--- src/rtl/mcu_el2_dccm_arb.sv ---
// LSU/DMA arbiter for the single-ported DCCM: one access per cycle, read responses tagged by owner.
// Optional starvation override for DMA is compiled in with `define MCU_DCCM_ARB_FAIRNESS_EN.
//
//   state     | meaning
//   LSU_PRI   | LSU wins simultaneous requests; DMA blocked cycles are counted
//   DMA_FORCE | DMA wins simultaneous requests (starvation override)
module mcu_el2_dccm_arb #(
  parameter int DCCM_BITS        = 16,
  parameter int DCCM_FDATA_WIDTH = 39,
  parameter int DMA_MAX_STALL    = 7
) (
  input  logic                        clk,
  input  logic                        rst,
  input  logic                        lsu_req,
  input  logic                        lsu_wr,
  input  logic [DCCM_BITS-1:0]        lsu_addr,
  input  logic [DCCM_FDATA_WIDTH-1:0] lsu_wdata,
  output logic                        lsu_gnt,
  input  logic                        dma_req,
  input  logic                        dma_wr,
  input  logic [DCCM_BITS-1:0]        dma_addr,
  input  logic [DCCM_FDATA_WIDTH-1:0] dma_wdata,
  output logic                        dma_gnt,
  output logic                        dccm_wren,
  output logic                        dccm_rden,
  output logic [DCCM_BITS-1:0]        dccm_addr,
  output logic [DCCM_FDATA_WIDTH-1:0] dccm_wdata,
  input  logic [DCCM_FDATA_WIDTH-1:0] dccm_rdata,
  output logic                        rsp_valid,
  output logic                        rsp_dma,
  output logic [DCCM_FDATA_WIDTH-1:0] rsp_rdata,
  output logic                        dma_forced
);

  logic dma_win;
  logic rsp_valid_q;
  logic rsp_dma_q;

`ifdef MCU_DCCM_ARB_FAIRNESS_EN
  typedef enum logic {LSU_PRI = 1'b0, DMA_FORCE = 1'b1} state_t;

  localparam logic [7:0] MaxStall = 8'(DMA_MAX_STALL);

  state_t     state_q, state_d;
  logic [7:0] stall_cnt_q, stall_cnt_d;

  always_ff @(posedge clk or posedge rst) begin
    if (rst) begin
      state_q     <= LSU_PRI;
      stall_cnt_q <= 8'd0;
    end else begin
      state_q     <= state_d;
      stall_cnt_q <= stall_cnt_d;
    end
  end

  // Counts consecutive cycles DMA is requesting but not granted; any grant or withdrawal clears it.
  always_comb begin
    stall_cnt_d = 8'd0;
    if (dma_req && !dma_gnt) begin
      stall_cnt_d = (stall_cnt_q >= MaxStall) ? MaxStall : stall_cnt_q + 8'd1;
    end
  end

  always_comb begin
    state_d = state_q;
    case (state_q)
      LSU_PRI:   if (stall_cnt_d == MaxStall) state_d = DMA_FORCE;
      DMA_FORCE: if (dma_gnt || !dma_req)     state_d = LSU_PRI;
      default:   state_d = LSU_PRI;
    endcase
  end

  always_comb begin
    dma_win    = (state_q == DMA_FORCE);
    dma_forced = dma_win & dma_gnt;
  end
`else
  assign dma_win    = 1'b0;
  assign dma_forced = 1'b0;
`endif

  // Grants are suppressed while reset is held so no access leaks out during reset.
  always_comb begin
    lsu_gnt = 1'b0;
    dma_gnt = 1'b0;
    if (!rst) begin
      if (dma_win) begin
        dma_gnt = dma_req;
        lsu_gnt = lsu_req & ~dma_req;
      end else begin
        lsu_gnt = lsu_req;
        dma_gnt = dma_req & ~lsu_req;
      end
    end
  end

  always_comb begin
    dccm_wren  = 1'b0;
    dccm_rden  = 1'b0;
    dccm_addr  = '0;
    dccm_wdata = '0;
    if (lsu_gnt) begin
      dccm_wren  = lsu_wr;
      dccm_rden  = ~lsu_wr;
      dccm_addr  = lsu_addr;
      dccm_wdata = lsu_wdata;
    end else if (dma_gnt) begin
      dccm_wren  = dma_wr;
      dccm_rden  = ~dma_wr;
      dccm_addr  = dma_addr;
      dccm_wdata = dma_wdata;
    end
  end

  always_ff @(posedge clk or posedge rst) begin
    if (rst) begin
      rsp_valid_q <= 1'b0;
      rsp_dma_q   <= 1'b0;
    end else begin
      rsp_valid_q <= dccm_rden;
      rsp_dma_q   <= dma_gnt;
    end
  end

  assign rsp_valid = rsp_valid_q;
  assign rsp_dma   = rsp_dma_q;
  assign rsp_rdata = rsp_valid_q ? dccm_rdata : '0;

endmodule
--- config.mk ---
export PLATFORM = ihp-sg13g2
export DESIGN_NAME = mcu_el2_dccm_arb
export DESIGN_NICKNAME = d
export VERILOG_FILES = /design/src/rtl/mcu_el2_dccm_arb.sv
export SDC_FILE = /design/constraint.sdc
export NUM_CORES = 1
export LEC_CHECK = 0
export ABC_AREA = 1
export BUFFER_PORTS_ARGS = -buffer_cell sg13g2_buf_2
export CORE_ASPECT_RATIO = 0.6
export CORE_MARGIN = 24
export CORE_UTILIZATION = 31
export CTS_BUF_LIST = sg13g2_buf_8
export CTS_CLUSTER_DIAMETER = 50
export DETAILED_ROUTE_END_ITERATION = 8
export PLACE_DENSITY = 0.91
export SLEW_MARGIN = 40
export SYNTH_ARGS = -nofsm -noshare
export SYNTH_HDL_FRONTEND = slang
export SYNTH_SLANG_ARGS = --single-unit
--- constraint.sdc ---
create_clock -name clk -period 0.8 [get_ports clk]
set_input_delay 0.04 -clock clk [delete_from_list [all_inputs] [get_ports clk]]
set_output_delay 0.04 -clock clk [all_outputs]
set_load 0.02 [all_outputs]
--- ihp-sg13g2_excerpts/config.mk ---
# Excerpt of ihp-sg13g2/config.mk
# The design's config.mk overrides what is set with ?=.
export DONT_USE_CELLS += \
sg13g2_lgcp_1 \
sg13g2_sighold \
sg13g2_slgcp_1 \
sg13g2_dfrbp_2
export IO_PLACER_V ?= Metal2
export IO_PLACER_H ?= Metal3
export CORE_MARGIN ?= 17.5
export PLACE_DENSITY ?= 0.65
export MIN_ROUTING_LAYER    ?= Metal2
export MAX_ROUTING_LAYER    ?= Metal5
--- ihp-sg13g2_excerpts/tech.lef ---
# Excerpt of ihp-sg13g2/lef/sg13g2_tech.lef
LAYER Metal1
  TYPE ROUTING ;
  DIRECTION HORIZONTAL ;
  PITCH 0.42 ;
  WIDTH 0.16 ;
END Metal1
LAYER Metal2
  TYPE ROUTING ;
  DIRECTION VERTICAL ;
  PITCH 0.48 ;
  WIDTH 0.20 ;
END Metal2
LAYER Metal3
  TYPE ROUTING ;
  DIRECTION HORIZONTAL ;
  PITCH 0.42 ;
  WIDTH 0.20 ;
END Metal3
LAYER Metal4
  TYPE ROUTING ;
  DIRECTION VERTICAL ;
  PITCH 0.48 ;
  WIDTH 0.20 ;
END Metal4
LAYER Metal5
  TYPE ROUTING ;
  DIRECTION HORIZONTAL ;
  PITCH 0.42 ;
  WIDTH 0.20 ;
END Metal5
# Excerpt of ihp-sg13g2/lef/sg13g2_stdcell.lef
SITE CoreSite
  CLASS CORE ;
  SIZE 0.48 BY 3.78 ;
END CoreSite
--- ihp-sg13g2_excerpts/setRC.tcl ---
# Excerpt of ihp-sg13g2/setRC.tcl
# Resistance in kohm and capacitance in pF, per um of wire. Final timing uses extracted values instead.
set_layer_rc -layer Metal2 -resistance 2.53519E-03 -capacitance 1.69121E-04
set_layer_rc -layer Metal3 -resistance 1.54329E-03 -capacitance 1.82832E-04
set_layer_rc -layer Metal4 -resistance 6.31424E-04 -capacitance 1.66454E-04
set_layer_rc -layer Metal5 -resistance 6.84051E-04 -capacitance 8.57431E-05
set_wire_rc -signal -resistance 2.07259E-03 -capacitance 1.73072E-04
set_wire_rc -clock -resistance 2.48603E-03 -capacitance 1.44812E-04
--- ihp-sg13g2_excerpts/cells.lib ---
/* Excerpt of the cell library that the flow read, with its values unchanged. Cells: for some kinds
   of gate, the type with the most total area after synthesis (run 1). Some cells of the worst setup
   path after layout (run 1) are included. Delay tables are given for some arcs of that path, cut to
   the rows and columns near its slews and loads. Other cells, attributes and tables are omitted. */
/* ihp-sg13g2/lib/sg13g2_stdcell_typ_1p20V_25C.lib */
library (sg13g2_stdcell_typ_1p20V_25C) {
  delay_model : table_lookup;
  capacitive_load_unit (1,pf);
  leakage_power_unit : "1pW";
  time_unit : "1ns";
  voltage_unit : "1V";
  nom_temperature : 25;
  nom_voltage : 1.2;
  operating_conditions (sg13g2_stdcell_typ_1p20V_25C) {
    process : 1;
    temperature : 25;
    voltage : 1.2;
  }
  lu_table_template (TIMING_DELAY_7x7ds1) {
    variable_1 : input_net_transition;
    variable_2 : total_output_net_capacitance;
  }
  cell (sg13g2_buf_8) {
    area : 23.5872;
    cell_leakage_power : 692.69;
    pin (X) {
      direction : "output";
      function : "A";
      timing () {
        related_pin : "A";
        timing_sense : positive_unate;
        timing_type : combinational;
        cell_rise (TIMING_DELAY_7x7ds1) {
          index_1 ("0.0186, 0.0966, 0.174");
          index_2 ("0.001, 0.1872");
          values ( \
            "0.0558704, 0.128711", \
            "0.0936785, 0.167695", \
            "0.118276, 0.194256" \
          );
        }
      }
    }
    pin (A) {
      direction : "input";
      capacitance : 0.00856578;
    }
  }
  cell (sg13g2_dfrbpq_1) {
    area : 48.9888;
    cell_leakage_power : 510.516;
    pin (Q) {
      direction : "output";
      function : "IQ";
    }
    pin (CLK) {
      direction : "input";
      capacitance : 0.00276968;
    }
    pin (D) {
      direction : "input";
      capacitance : 0.00141962;
    }
    pin (RESET_B) {
      direction : "input";
      capacitance : 0.00508666;
    }
    ff (IQ,IQN) {
      clear : "RESET_B'";
      clocked_on : "CLK";
      next_state : "D";
    }
  }
  cell (sg13g2_inv_1) {
    area : 5.4432;
    cell_leakage_power : 63.0032;
    pin (Y) {
      direction : "output";
      function : "!(A)";
    }
    pin (A) {
      direction : "input";
      capacitance : 0.00286745;
    }
  }
  cell (sg13g2_nand2_1) {
    area : 7.2576;
    cell_leakage_power : 81.2456;
    pin (Y) {
      direction : "output";
      function : "!(A*B)";
      timing () {
        related_pin : "A";
        timing_sense : negative_unate;
        timing_type : combinational;
        cell_fall (TIMING_DELAY_7x7ds1) {
          index_1 ("0.0186, 0.0966");
          index_2 ("0.001, 0.0234, 0.039");
          values ( \
            "0.0301493, 0.124142, 0.187883", \
            "0.0529312, 0.165599, 0.230177" \
          );
        }
      }
      timing () {
        related_pin : "B";
        timing_sense : negative_unate;
        timing_type : combinational;
        cell_rise (TIMING_DELAY_7x7ds1) {
          index_1 ("0.0186, 0.0966");
          index_2 ("0.001, 0.0234");
          values ( \
            "0.0264791, 0.090237", \
            "0.0522366, 0.133473" \
          );
        }
      }
    }
    pin (A) {
      direction : "input";
      capacitance : 0.00288593;
    }
    pin (B) {
      direction : "input";
      capacitance : 0.00297812;
    }
  }
  cell (sg13g2_nor2b_2) {
    area : 12.7008;
    cell_leakage_power : 219.031;
    pin (Y) {
      direction : "output";
      function : "!(A+!B_N)";
      timing () {
        related_pin : "B_N";
        timing_sense : positive_unate;
        timing_type : combinational;
        cell_rise (TIMING_DELAY_7x7ds1) {
          index_1 ("0.0186, 0.0966, 0.174");
          index_2 ("0.001, 0.0468");
          values ( \
            "0.0785573, 0.213982", \
            "0.116584, 0.252127", \
            "0.14183, 0.278166" \
          );
        }
      }
    }
    pin (A) {
      direction : "input";
      capacitance : 0.00567165;
    }
    pin (B_N) {
      direction : "input";
      capacitance : 0.00268047;
    }
  }
}
* The excerpt's cells in the synthesized netlist (run 1) *
instances and area
  cell                          count  total area (um2)
  nand2_1                       152    1103.2
  inv_1                         41     223.2
  buf_8                         6      141.5
  dfrbpq_1                      2      98.0
  nor2b_2                       1      12.7
  types not in the excerpt (8)  80     725.8
  total                         282    2304.3

* Worst setup path after layout (run 1), arc by arc *
Loads are pin plus wire capacitance. Wire resistance can move a delay away from a plain table lookup.

launch
  kind = in2out
  arrival at the input port = 0.0400 ns

arcs
  cell     pins      edges         input wire delay (ns)  input transition (ns)  load capacitance (pF)  cell delay (ns)
  buf_2    A -> X    rise -> rise  0.0001                 0.0001                 0.0100                 0.0609
  nor2b_2  B_N -> Y  rise -> rise  0.0000                 0.0305                 0.0262                 0.1587
  buf_8    A -> X    rise -> rise  0.0004                 0.1236                 0.0243                 0.1116
  buf_8    A -> X    rise -> rise  0.0002                 0.0299                 0.0192                 0.0685
  buf_8    A -> X    rise -> rise  0.0001                 0.0232                 0.0348                 0.0712
  nand2_1  A -> Y    rise -> fall  0.0005                 0.0299                 0.0043                 0.0475
  nand2_1  B -> Y    fall -> rise  0.0000                 0.0373                 0.0060                 0.0477
  buf_2    A -> X    rise -> rise  0.0001                 0.0422                 0.0239                 0.1024

end of the path
  data arrival time = 0.7103 ns
  required time = 0.7600 ns
  slack = 0.0497 ns

==> flow_summary_export.csv, run 1 <==
group,metric,value,unit
status,outcome,"finished, final reports clean",
sta,min_period,0.750,ns
final_layout,layout_commonest_cell,"buf_2",
power,p_sw,0.528,mW
clock_network,cts.htree.levels,1,
sta,hold_viol,0,
global_route,gr-usage-all-layers,0.100,
power,pwr-share-seq,0.105,
detailed_routing,top_layer_used,"Metal4",
clock_network,cts_buffer_depth,2,
die,ios,256,
detailed_routing,vias,2603,
logic_synthesis,synth.area.mux_share,0,
sta,max_slew.worst_pin.slew,0.136,ns
detailed_routing,ant_nets,0,
logic_synthesis,avgSynthCellArea,8.17,um^2
sta,slew_viol_final,0,
detailed_routing,wl,14500,um
power,pwr-share-comb,0.659,
sta,fin_hold_ws,0.157,ns
power,p_int,0.865,mW
place,finalWeightedCongestion,0.672,
detailed_routing,wl_metal3,6820,um
worst_hold_path,hold_path_end,"rsp_valid",
logic_synthesis,synth_compound_area_frac,0,
power,p_leak,179,nW
clock_network,numCtsBuffers,3,
place,dp_hpwl,13400,um
detailed_routing,wl_per_cell,25.9,um
die,start_util,0.323,
worst_hold_path,hp-start,"lsu_wr",
clock_network,cts_tree,"done",
sta,max_freq,1330,MHz
logic_synthesis,syn-cell-area,2300,um^2
critical_path,setup.worst_path.end_class,"output pin",
power,swShare,0.379,
die,taps,0,
detailed_routing,metal2_length,7510,um
sta,relSlewSlack,0.946,
global_route,grt_antenna_before_repair,0,
detailed_routing,vias_per_cell,4.65,
die,coreArea,7130,um^2
logic_synthesis,yosysSeqAreaShare,0.0425,
logic_synthesis,synth_comb_area_leader,"simple AND/OR/NAND/NOR gates",
logic_synthesis,syn-instance-count,282,
logic_synthesis,syn_nets,437,
final_layout,drive_gt1_frac,0.513,
critical_path,path_max_fanout,8,
sta,rsz0062_at_grt,"false",
sta,drv_fanout,0,
detailed_routing,wl_metal4,169,um
critical_path,startpoint,"lsu_req",
die,rows,17,
global_route,grt_pass1_vias,2679,
final_layout,nets,717,
final_layout,syn2layout_area_growth,112,%
power,clkPwrFrac,0.236,
logic_synthesis,synth-simple-area-share,0.721,
final_layout,n_antenna_cell,0,
logic_synthesis,synth-xor-area-share,0,
clock_network,clkSlewWorstSetupHoldPaths,0.02,ns
clock_network,root_buffer,"buf_8",
critical_path,critical_path_class,"in2out",
detailed_routing,route.detailed.drc,0,
global_route,grt_pass1_wl,20000,um
power,peakVddDrop,5.69,mV
die,die_w,159,um
clock_network,cts.sinks,2,
final_layout,finalNonFillerCells,560,
logic_synthesis,ys_types,13,
critical_path,arrival,0.71,ns
worst_hold_path,hold_class,"in2reg",
die,die_area,18300,um^2
die,die_h,115,um
final_layout,final_cell_mix,"buf_2 (269), nand2_1 (151), nand3_1 (57), inv_1 (41), buf_1 (20)",
place,place_inst,556,
global_route,grt_overflow_total,0,
sta,setup_viol,0,
global_route,grt_max_degree,9,
final_layout,fillers,421,
power,power_density,286,nW/um^2
flow_run,drv_cap,0,
logic_synthesis,ys_ff_latch,2,
detailed_routing,drt_iter0_drc,85,
logic_synthesis,ys_warn_count,1,
place,numPortBuffers,254,
detailed_routing,drtPass1Iterations,4,
critical_path,required,0.76,ns
critical_path,start_kind,"input port",
worst_hold_path,hold_depth,3,
sta,min_period_over_period,0.938,
[flip-flops by register name, indices dropped and copies added (netlist names)]
name and cells:
rsp_dma 1, rsp_valid 1
[per-layer routing]
metal,vias up,track usage
Metal3,44,0.169
Metal1,1400,-
Metal4,0,0
Metal2,1159,0.242
Metal5,-,0
[critical path, cell delays in order]
cell	delay [ns]
buf_2	0.06
nor2b_2	0.16
buf_8	0.11
buf_8	0.07
buf_8	0.07
nand2_1	0.05
nand2_1	0.05
buf_2	0.10
[power groups by stage]
stage / clock network [mW] / logic (mW) / registers (mW)
after CTS: 0.328 / 0.900 / 0.145
after global placement: 0 / 0.866 / 0.146
after global routing: 0.344 / 0.992 / 0.147
after detailed placement: 0 / 0.889 / 0.146
after floorplan: 0 / 0.386 / 0.146
final: 0.328 / 0.919 / 0.146
[worst max path at each step]
stage	depth (start not counted)	end	slack, ns
4_1_cts	4	rsp_rdata[35]	0.007
5_1_grt	7	dccm_wdata[26]	0.001
3_5_place_dp	8	dccm_addr[10]	-0.09
2_1_floorplan	4	rsp_rdata[27]	0.13
6_report	8	dccm_addr[10]	0.05
3_3_place_gp	7	dccm_wdata[12]	0.07
[cell families (layout without fill, tap and decap cells)]
| kind of cell | after synthesis | after routing |
|---|---|---|
| AND/OR/NAND/NOR | 213 | 213 |
| buffers and inverters | 66 | 344 |
| flip-flops | 2 | 2 |
| other | 1 | 1 |
[cells in the mapped netlist, drive strengths merged]
cell    count  area, um^2
dfrbpq      2        98.0
nand2b      1        9.07
nand2     152        1100
and2        1        9.07
nor2b       1        12.7
nand3      57         517
inv        41         223
buf        25         314
tielo       1        7.26
nor2        1        10.9
[metrics by stage]
step / setup TNS [ns] / instance area [um^2] / power (mW) / util / worst slack [ns]
finish: 0 / 4880 / 1.39 / 0.684 / 0.0497
global route: 0 / 4880 / 1.48 / 0.684 / 0.00150
CTS: 0 / 4810 / 1.37 / 0.675 / 0.00670
detailed placement: -0.790 / 4710 / 1.03 / 0.661 / -0.0870
global placement: 0 / 4700 / 1.01 / 0.659 / 0.0684
floorplan: 0 / 2300 / 0.533 / - / 0.128
[layout make-up]
class / count / area [um^2] / share of cell area
timing repair buffer: 300 / 2810 / 0.576
sequential: 2 / 99.8 / 0.0205
inverter: 41 / 223 / 0.0458
tie: 1 / 7.26 / 0.00149
multi-input combinational: 213 / 1670 / 0.342
clock buffer: 3 / 70.8 / 0.0145
[repair_timing]
item,in CTS,in global routing
setup buffers,1,0
hold buffers,0,0
endpoints found under the hold margin,0,0
gates resized for setup,6,17
endpoints found under the setup margin,21,57
(Power assumes the default switching activity.)
==> run 2: changes to the inputs <==
Settings changed: CTS_BUF_LIST sg13g2_buf_8 to sg13g2_buf_16.
==> run 2 against run 1 <==
Cell area rose by 1.3%. Sequential cell count did not move. Clock power rose by 91%. Maximum frequency barely moved. First-iteration DRC count rose by 22%. Worst setup slack barely moved. Largest cell class unchanged. Highest routed layer unchanged.
==> flow_summary_export.csv, run 2 (same netlist as run 1, synthesis figures left out) <==
group,metric,value,unit
critical_path,startpoint,"lsu_req",
clock_network,cts_tree,"done",
global_route,grt_overflow_total,0,
critical_path,arrival,0.71,ns
sta,relSlewSlack,0.946,
sta,final.setup.tns,0,ns
critical_path,start_kind,"input port",
sta,slew_viol_final,0,
place,place_inst,556,
sta,min_period,0.750,ns
detailed_routing,wl_per_cell,25.8,um
detailed_routing,drt_iter0_drc,104,
status,outcome,"finished, final reports clean",
final_layout,layout_commonest_cell,"buf_2",
sta,max_slew.worst_pin.slew,0.136,ns
final_layout,multiInputGateArea,1670,um^2
power,p_leak,177,nW
critical_path,path_max_fanout,8,
clock_network,clkSlewWorstSetupHoldPaths,0.02,ns
worst_hold_path,hold_class,"in2reg",
die,die_area,18300,um^2
final_layout,fillers,415,
die,die_h,115,um
place,dp_hpwl,13400,um
final_layout,syn2layout_area_growth,114,%
die,die_w,159,um
flow_run,drv_cap,0,
detailed_routing,vias,2610,
clock_network,cts_buffer_depth,2,
final_layout,finalInstanceArea,4940,um^2
sta,hold_viol,0,
die,coreArea,7130,um^2
clock_network,cts.htree.levels,1,
clock_network,cts.sinks,2,
final_layout,drive_gt1_frac,0.513,
critical_path,critical_path_class,"in2out",
die,taps,0,
clock_network,root_buffer,"buf_16",
detailed_routing,vias_per_cell,4.66,
place,post_dp_cell_area,4710,um^2
sta,drv_fanout,0,
power,peakVddDrop,5.68,mV
global_route,grt_max_degree,9,
sta,setup_viol,0,
detailed_routing,wl,14500,um
clock_network,holdBufCountCts,0,
worst_hold_path,hold_depth,3,
detailed_routing,drtPass1Iterations,4,
power,power_density,342,nW/um^2
die,ios,256,
place,numPortBuffers,254,
critical_path,setup.worst_path.end_class,"output pin",
sta,rsz0062_at_grt,"false",
final_layout,finalNonFillerCells,560,
critical_path,required,0.76,ns
global_route,gr-usage-all-layers,0.100,
place,finalWeightedCongestion,0.672,
global_route,grt_pass1_wl,20000,um
final_layout,final_cell_mix,"buf_2 (269), nand2_1 (151), nand3_1 (57), inv_1 (41), buf_1 (20)",
final_layout,n_antenna_cell,0,
worst_hold_path,hp-start,"lsu_wr",
sta,min_period_over_period,0.938,
clock_network,numCtsBuffers,3,
die,rows,17,
die,start_util,0.323,
detailed_routing,route.detailed.drc,0,
detailed_routing,ant_nets,0,
global_route,grt_pass1_vias,2677,
final_layout,nets,717,
sta,max_freq,1330,MHz
final_layout,seqCellArea,99.8,um^2
final_layout,final_util,0.693,
global_route,grt_antenna_before_repair,0,
-- run 2: cell types whose count changed in the layout (fill, tap and decap cells not counted) --
cell and delta:
buf_16 +3, buf_8 -3
-- run 2: power by group --
group | internal, mW | total (mW) | switching, mW
Sequential | 0.142 | 0.146 | 0.00390
Combinational | 0.449 | 0.918 | 0.468
Clock | 0.542 | 0.625 | 0.0821
Total | 1.13 | 1.69 | 0.554
-- run 2: cell type report --
class                           count  share of cell area
Sequential cell                     2              0.0202
Inverter                           41              0.0452
Multi-Input combinational cell    213               0.337
Timing Repair Buffer              300               0.568
Clock buffer                        3              0.0275
Tie cell                            1             0.00147
-- run 2: timing repair --
action / in CTS / in global routing
setup buffers: 1 / 0
endpoints found under the setup margin: 23 / 57
resized for setup: 6 / 17
pin swaps: 0 / 0
-- run 2: metrics by stage --
step	hold slack (ns)	total power [mW]	setup WS [ns]
after CTS	0.134	1.67	0.00510
after global routing	0.147	1.78	0.00150
final	0.139	1.69	0.0496
after global placement	0.258	1.01	0.0684
after floorplan	0.167	0.533	0.128
after detailed placement	0.258	1.03	-0.0870
-- run 2: path summary, 6_finish.rpt --
path	end	slack, ns
max in group asynchronous	rsp_dma	0.59
min in group asynchronous	rsp_valid	0.19
max	dccm_addr[10]	0.05
min	rsp_valid	0.14
-- run 2: layer usage --
layer | wire (um) | GRT usage | vias up
Metal1 | - | - | 1399
Metal2 | 7470 | 0.243 | 1167
Metal3 | 6810 | 0.168 | 44
Metal4 | 181 | 0 | 0
Metal5 | 0 | 0 | -
-- run 2: critical path, cell delays in order --
cell and delay, ns:
buf_2 0.06, nor2b_2 0.16, buf_8 0.11, buf_8 0.07, buf_8 0.07, nand2_1 0.05, nand2_1 0.05, buf_2 0.10
==> run 3: changes to the inputs <==
Settings changed: ABC_AREA 1 to unset, CORE_MARGIN 24 to unset, CORE_UTILIZATION 31 to 30.
==> run 3 against run 2 <==
Synthesized area decreased by 6.4%. Clock power increased by 1%. Via count decreased by 0.15%. Sequential cell count unchanged. Synthesized cell count decreased by 14%. Clock-buffer cell count unchanged. First-iteration DRC count decreased by 22%. Final cell count decreased by 6.8%. Critical endpoint is now rsp_rdata[18]. Critical path depth decreased by 4. Utilization increased by 0.57 points.
==> flow_summary_export.csv, run 3 <==
group,metric,value,unit
logic_synthesis,syn_nets,398,
clock_network,cts.sinks,2,
logic_synthesis,synth_most_common_cell,"nand2_1",
global_route,gr-usage-metal4,0,
final_layout,drive_gt1_frac,0.542,
logic_synthesis,ys.flop_type,"dfrbpq_1",
global_route,grt_pass1_wl,18300,um
power,clkPwrFrac,0.363,
logic_synthesis,ys_types,15,
place,numPortBuffers,254,
sta,max_freq,1300,MHz
power,swShare,0.326,
sta,min_period,0.771,ns
sta,hold_viol,0,
power,p_int,1.17,mW
final_layout,nets,679,
final_layout,final_cell_mix,"buf_2 (259), nand2_1 (112), o21ai_1 (56), and2_1 (39), buf_1 (23)",
critical_path,worstPathCellList,"buf_8 -> buf_4 -> and2_1 -> buf_2",
critical_path,setup.worst_path.end_class,"output pin",
global_route,grt_pass1_vias,2414,
logic_synthesis,syn-cell-area,2160,um^2
clock_network,clkSlewWorstSetupHoldPaths,0.02,ns
critical_path,path_max_fanout,8,
global_route,grt_overflow_total,0,
clock_network,numCtsBuffers,3,
final_layout,finalNonFillerCells,522,
die,die_h,101,um
logic_synthesis,synth.top_cell.area_share,0.377,
critical_path,startpoint,"rsp_valid",
global_route,globalRoutemetal2Util,0.311,
detailed_routing,route.detailed.drc,0,
place,dp_hpwl,11700,um
die,taps,0,
logic_synthesis,synth-xor-area-share,0,
clock_network,cts_tree,"done",
critical_path,cp_num_buf_inv,3,
sta,drv_fanout,0,
critical_path,start_kind,"register",
sta,relSlewSlack,0.941,
detailed_routing,drt_iter0_drc,81,
logic_synthesis,ys_ff_latch,2,
power,power_density,356,nW/um^2
final_layout,n_antenna_cell,0,
sta,fin_hold_ws,0.156,ns
final_layout,fillers,408,
critical_path,required,0.76,ns
status,outcome,"finished, final reports clean",
critical_path,critical_path.top_delay_family,"buffers and inverters",
logic_synthesis,yosysSeqAreaShare,0.0454,
final_layout,layout_commonest_cell,"buf_2",
sta,max_slew.worst_pin.slew,0.149,ns
detailed_routing,wl,13400,um
die,ios,256,
critical_path,critical_path_class,"reg2out",
worst_hold_path,hold_class,"in2async",
sta,min_period_over_period,0.964,
logic_synthesis,synth_compound_area_frac,0.235,
logic_synthesis,syn-instance-count,243,
detailed_routing,drtPass1Iterations,4,
final_layout,syn2layout_area_growth,127,%
power,pwr-share-seq,0.084,
clock_network,holdBufCountCts,0,
detailed_routing,vias_per_cell,4.99,
place,place_inst,516,
detailed_routing,wl_per_cell,25.7,um
die,start_util,0.308,
die,rows,17,
sta,slew_viol_final,0,
detailed_routing,ant_nets,0,
clock_network,cts_buffer_depth,2,
global_route,metal3_usage,0.165,
logic_synthesis,synth_commonest_cells,"nand2_1 (112), o21ai_1 (56), and2_1 (39)",
clock_network,root_buffer,"buf_16",
logic_synthesis,synth.area.mux_share,0,
critical_path,arrival,0.73,ns
die,coreArea,7000,um^2
global_route,grt_max_degree,9,
logic_synthesis,synthTopCellsByArea,"nand2_1 (38%), o21ai_1 (24%), and2_1 (16%)",
die,die_area,14500,um^2
logic_synthesis,synth-simple-area-share,0.565,
detailed_routing,vias,2606,
logic_synthesis,synth_comb_area_leader,"simple AND/OR/NAND/NOR gates",
global_route,grt_busiest_layer,"Metal2",
power,peakVddDrop,19.8,mV
die,die_w,144,um
power,p_leak,172,nW
global_route,gr-usage-all-layers,0.113,
flow_run,drv_cap,0,
logic_synthesis,ys_warn_count,1,
global_route,grt_antenna_before_repair,0,
critical_path,max_stage_delay,0.22,ns
clock_network,cts.htree.levels,1,
logic_synthesis,avgSynthCellArea,8.88,um^2
place,finalWeightedCongestion,0.634,
power,p_sw,0.568,mW
sta,setup_viol,0,
power,pwr-share-comb,0.553,
critical_path,slowest_stage,"dfrbpq_2",
logic_synthesis,synth_top_area_cell,"nand2_1",
final_layout,final_util,0.699,
## run 3: cell count changes after synthesis, moves of 3 or more
cell / change
and2_1: +38
buf_1: -3
buf_2: +4
inv_1: -39
nand2_1: -40
nand3_1: -57
o21ai_1: +56
## run 3: cells by family (layout without fill, tap and decap cells)
group,after synthesis,in the layout
AOI/OAI and AO/OA,56,56
DFF,2,2
and+or+nand+nor,157,157
other,1,1
buffers and inverters,27,306
## run 3: stage by stage
step | TNS, ns | setup WS (ns) | area [um^2] | power [mW]
floorplan | 0 | 0.0946 | 2160 | 0.554
global placement | 0 | 0.0229 | 4650 | 1.05
detailed placement | -0.000596 | -0.000596 | 4650 | 1.07
CTS | -0.0374 | -0.0136 | 4790 | 1.71
global route | -0.0310 | -0.00775 | 4900 | 1.83
finish | 0 | 0.0290 | 4900 | 1.74
## run 3: path summary, 6_finish.rpt
check / endpoint / slack (ns) / cells after the start
max in group asynchronous: rsp_valid / 0.62 / 2
min in group clk: rsp_valid / 0.16 / 3
hold / removal: rsp_dma / 0.16 / 2
setup / recovery: rsp_rdata[18] / 0.03 / 4
## run 3: power groups by stage
stage          Combinational [mW]  Clock [mW]  Sequential [mW]
6_report                    0.963       0.633            0.146
5_1_grt                      1.03       0.651            0.147
3_5_place_dp                0.926           0            0.144
4_1_cts                     0.934       0.636            0.143
3_3_place_gp                0.902           0            0.143
2_1_floorplan               0.408           0            0.146
## run 3: layout make-up
class                           count  area [um^2]  share of cell area
Timing Repair Buffer              301         2910               0.595
Multi-Input combinational cell    213         1730               0.354
Clock buffer                        3          136              0.0278
Sequential cell                     2         99.8              0.0204
Inverter                            2         10.9             0.00222
Tie cell                            1         7.26             0.00148
## run 3: layer usage
layer | vias to the layer above | wire length [um]
Metal1 | 1324 | -
Metal2 | 1198 | 7620
Metal3 | 80 | 5440
Metal4 | 4 | 302
Metal5 | - | 24
## run 3: what timing repair did
action                     4_1_cts  5_1_grt
setup buffers                    0        3
pin swaps                        1        2
gates cloned                     0        0
setup endpoints to repair       10       37
gates resized for setup          2       11
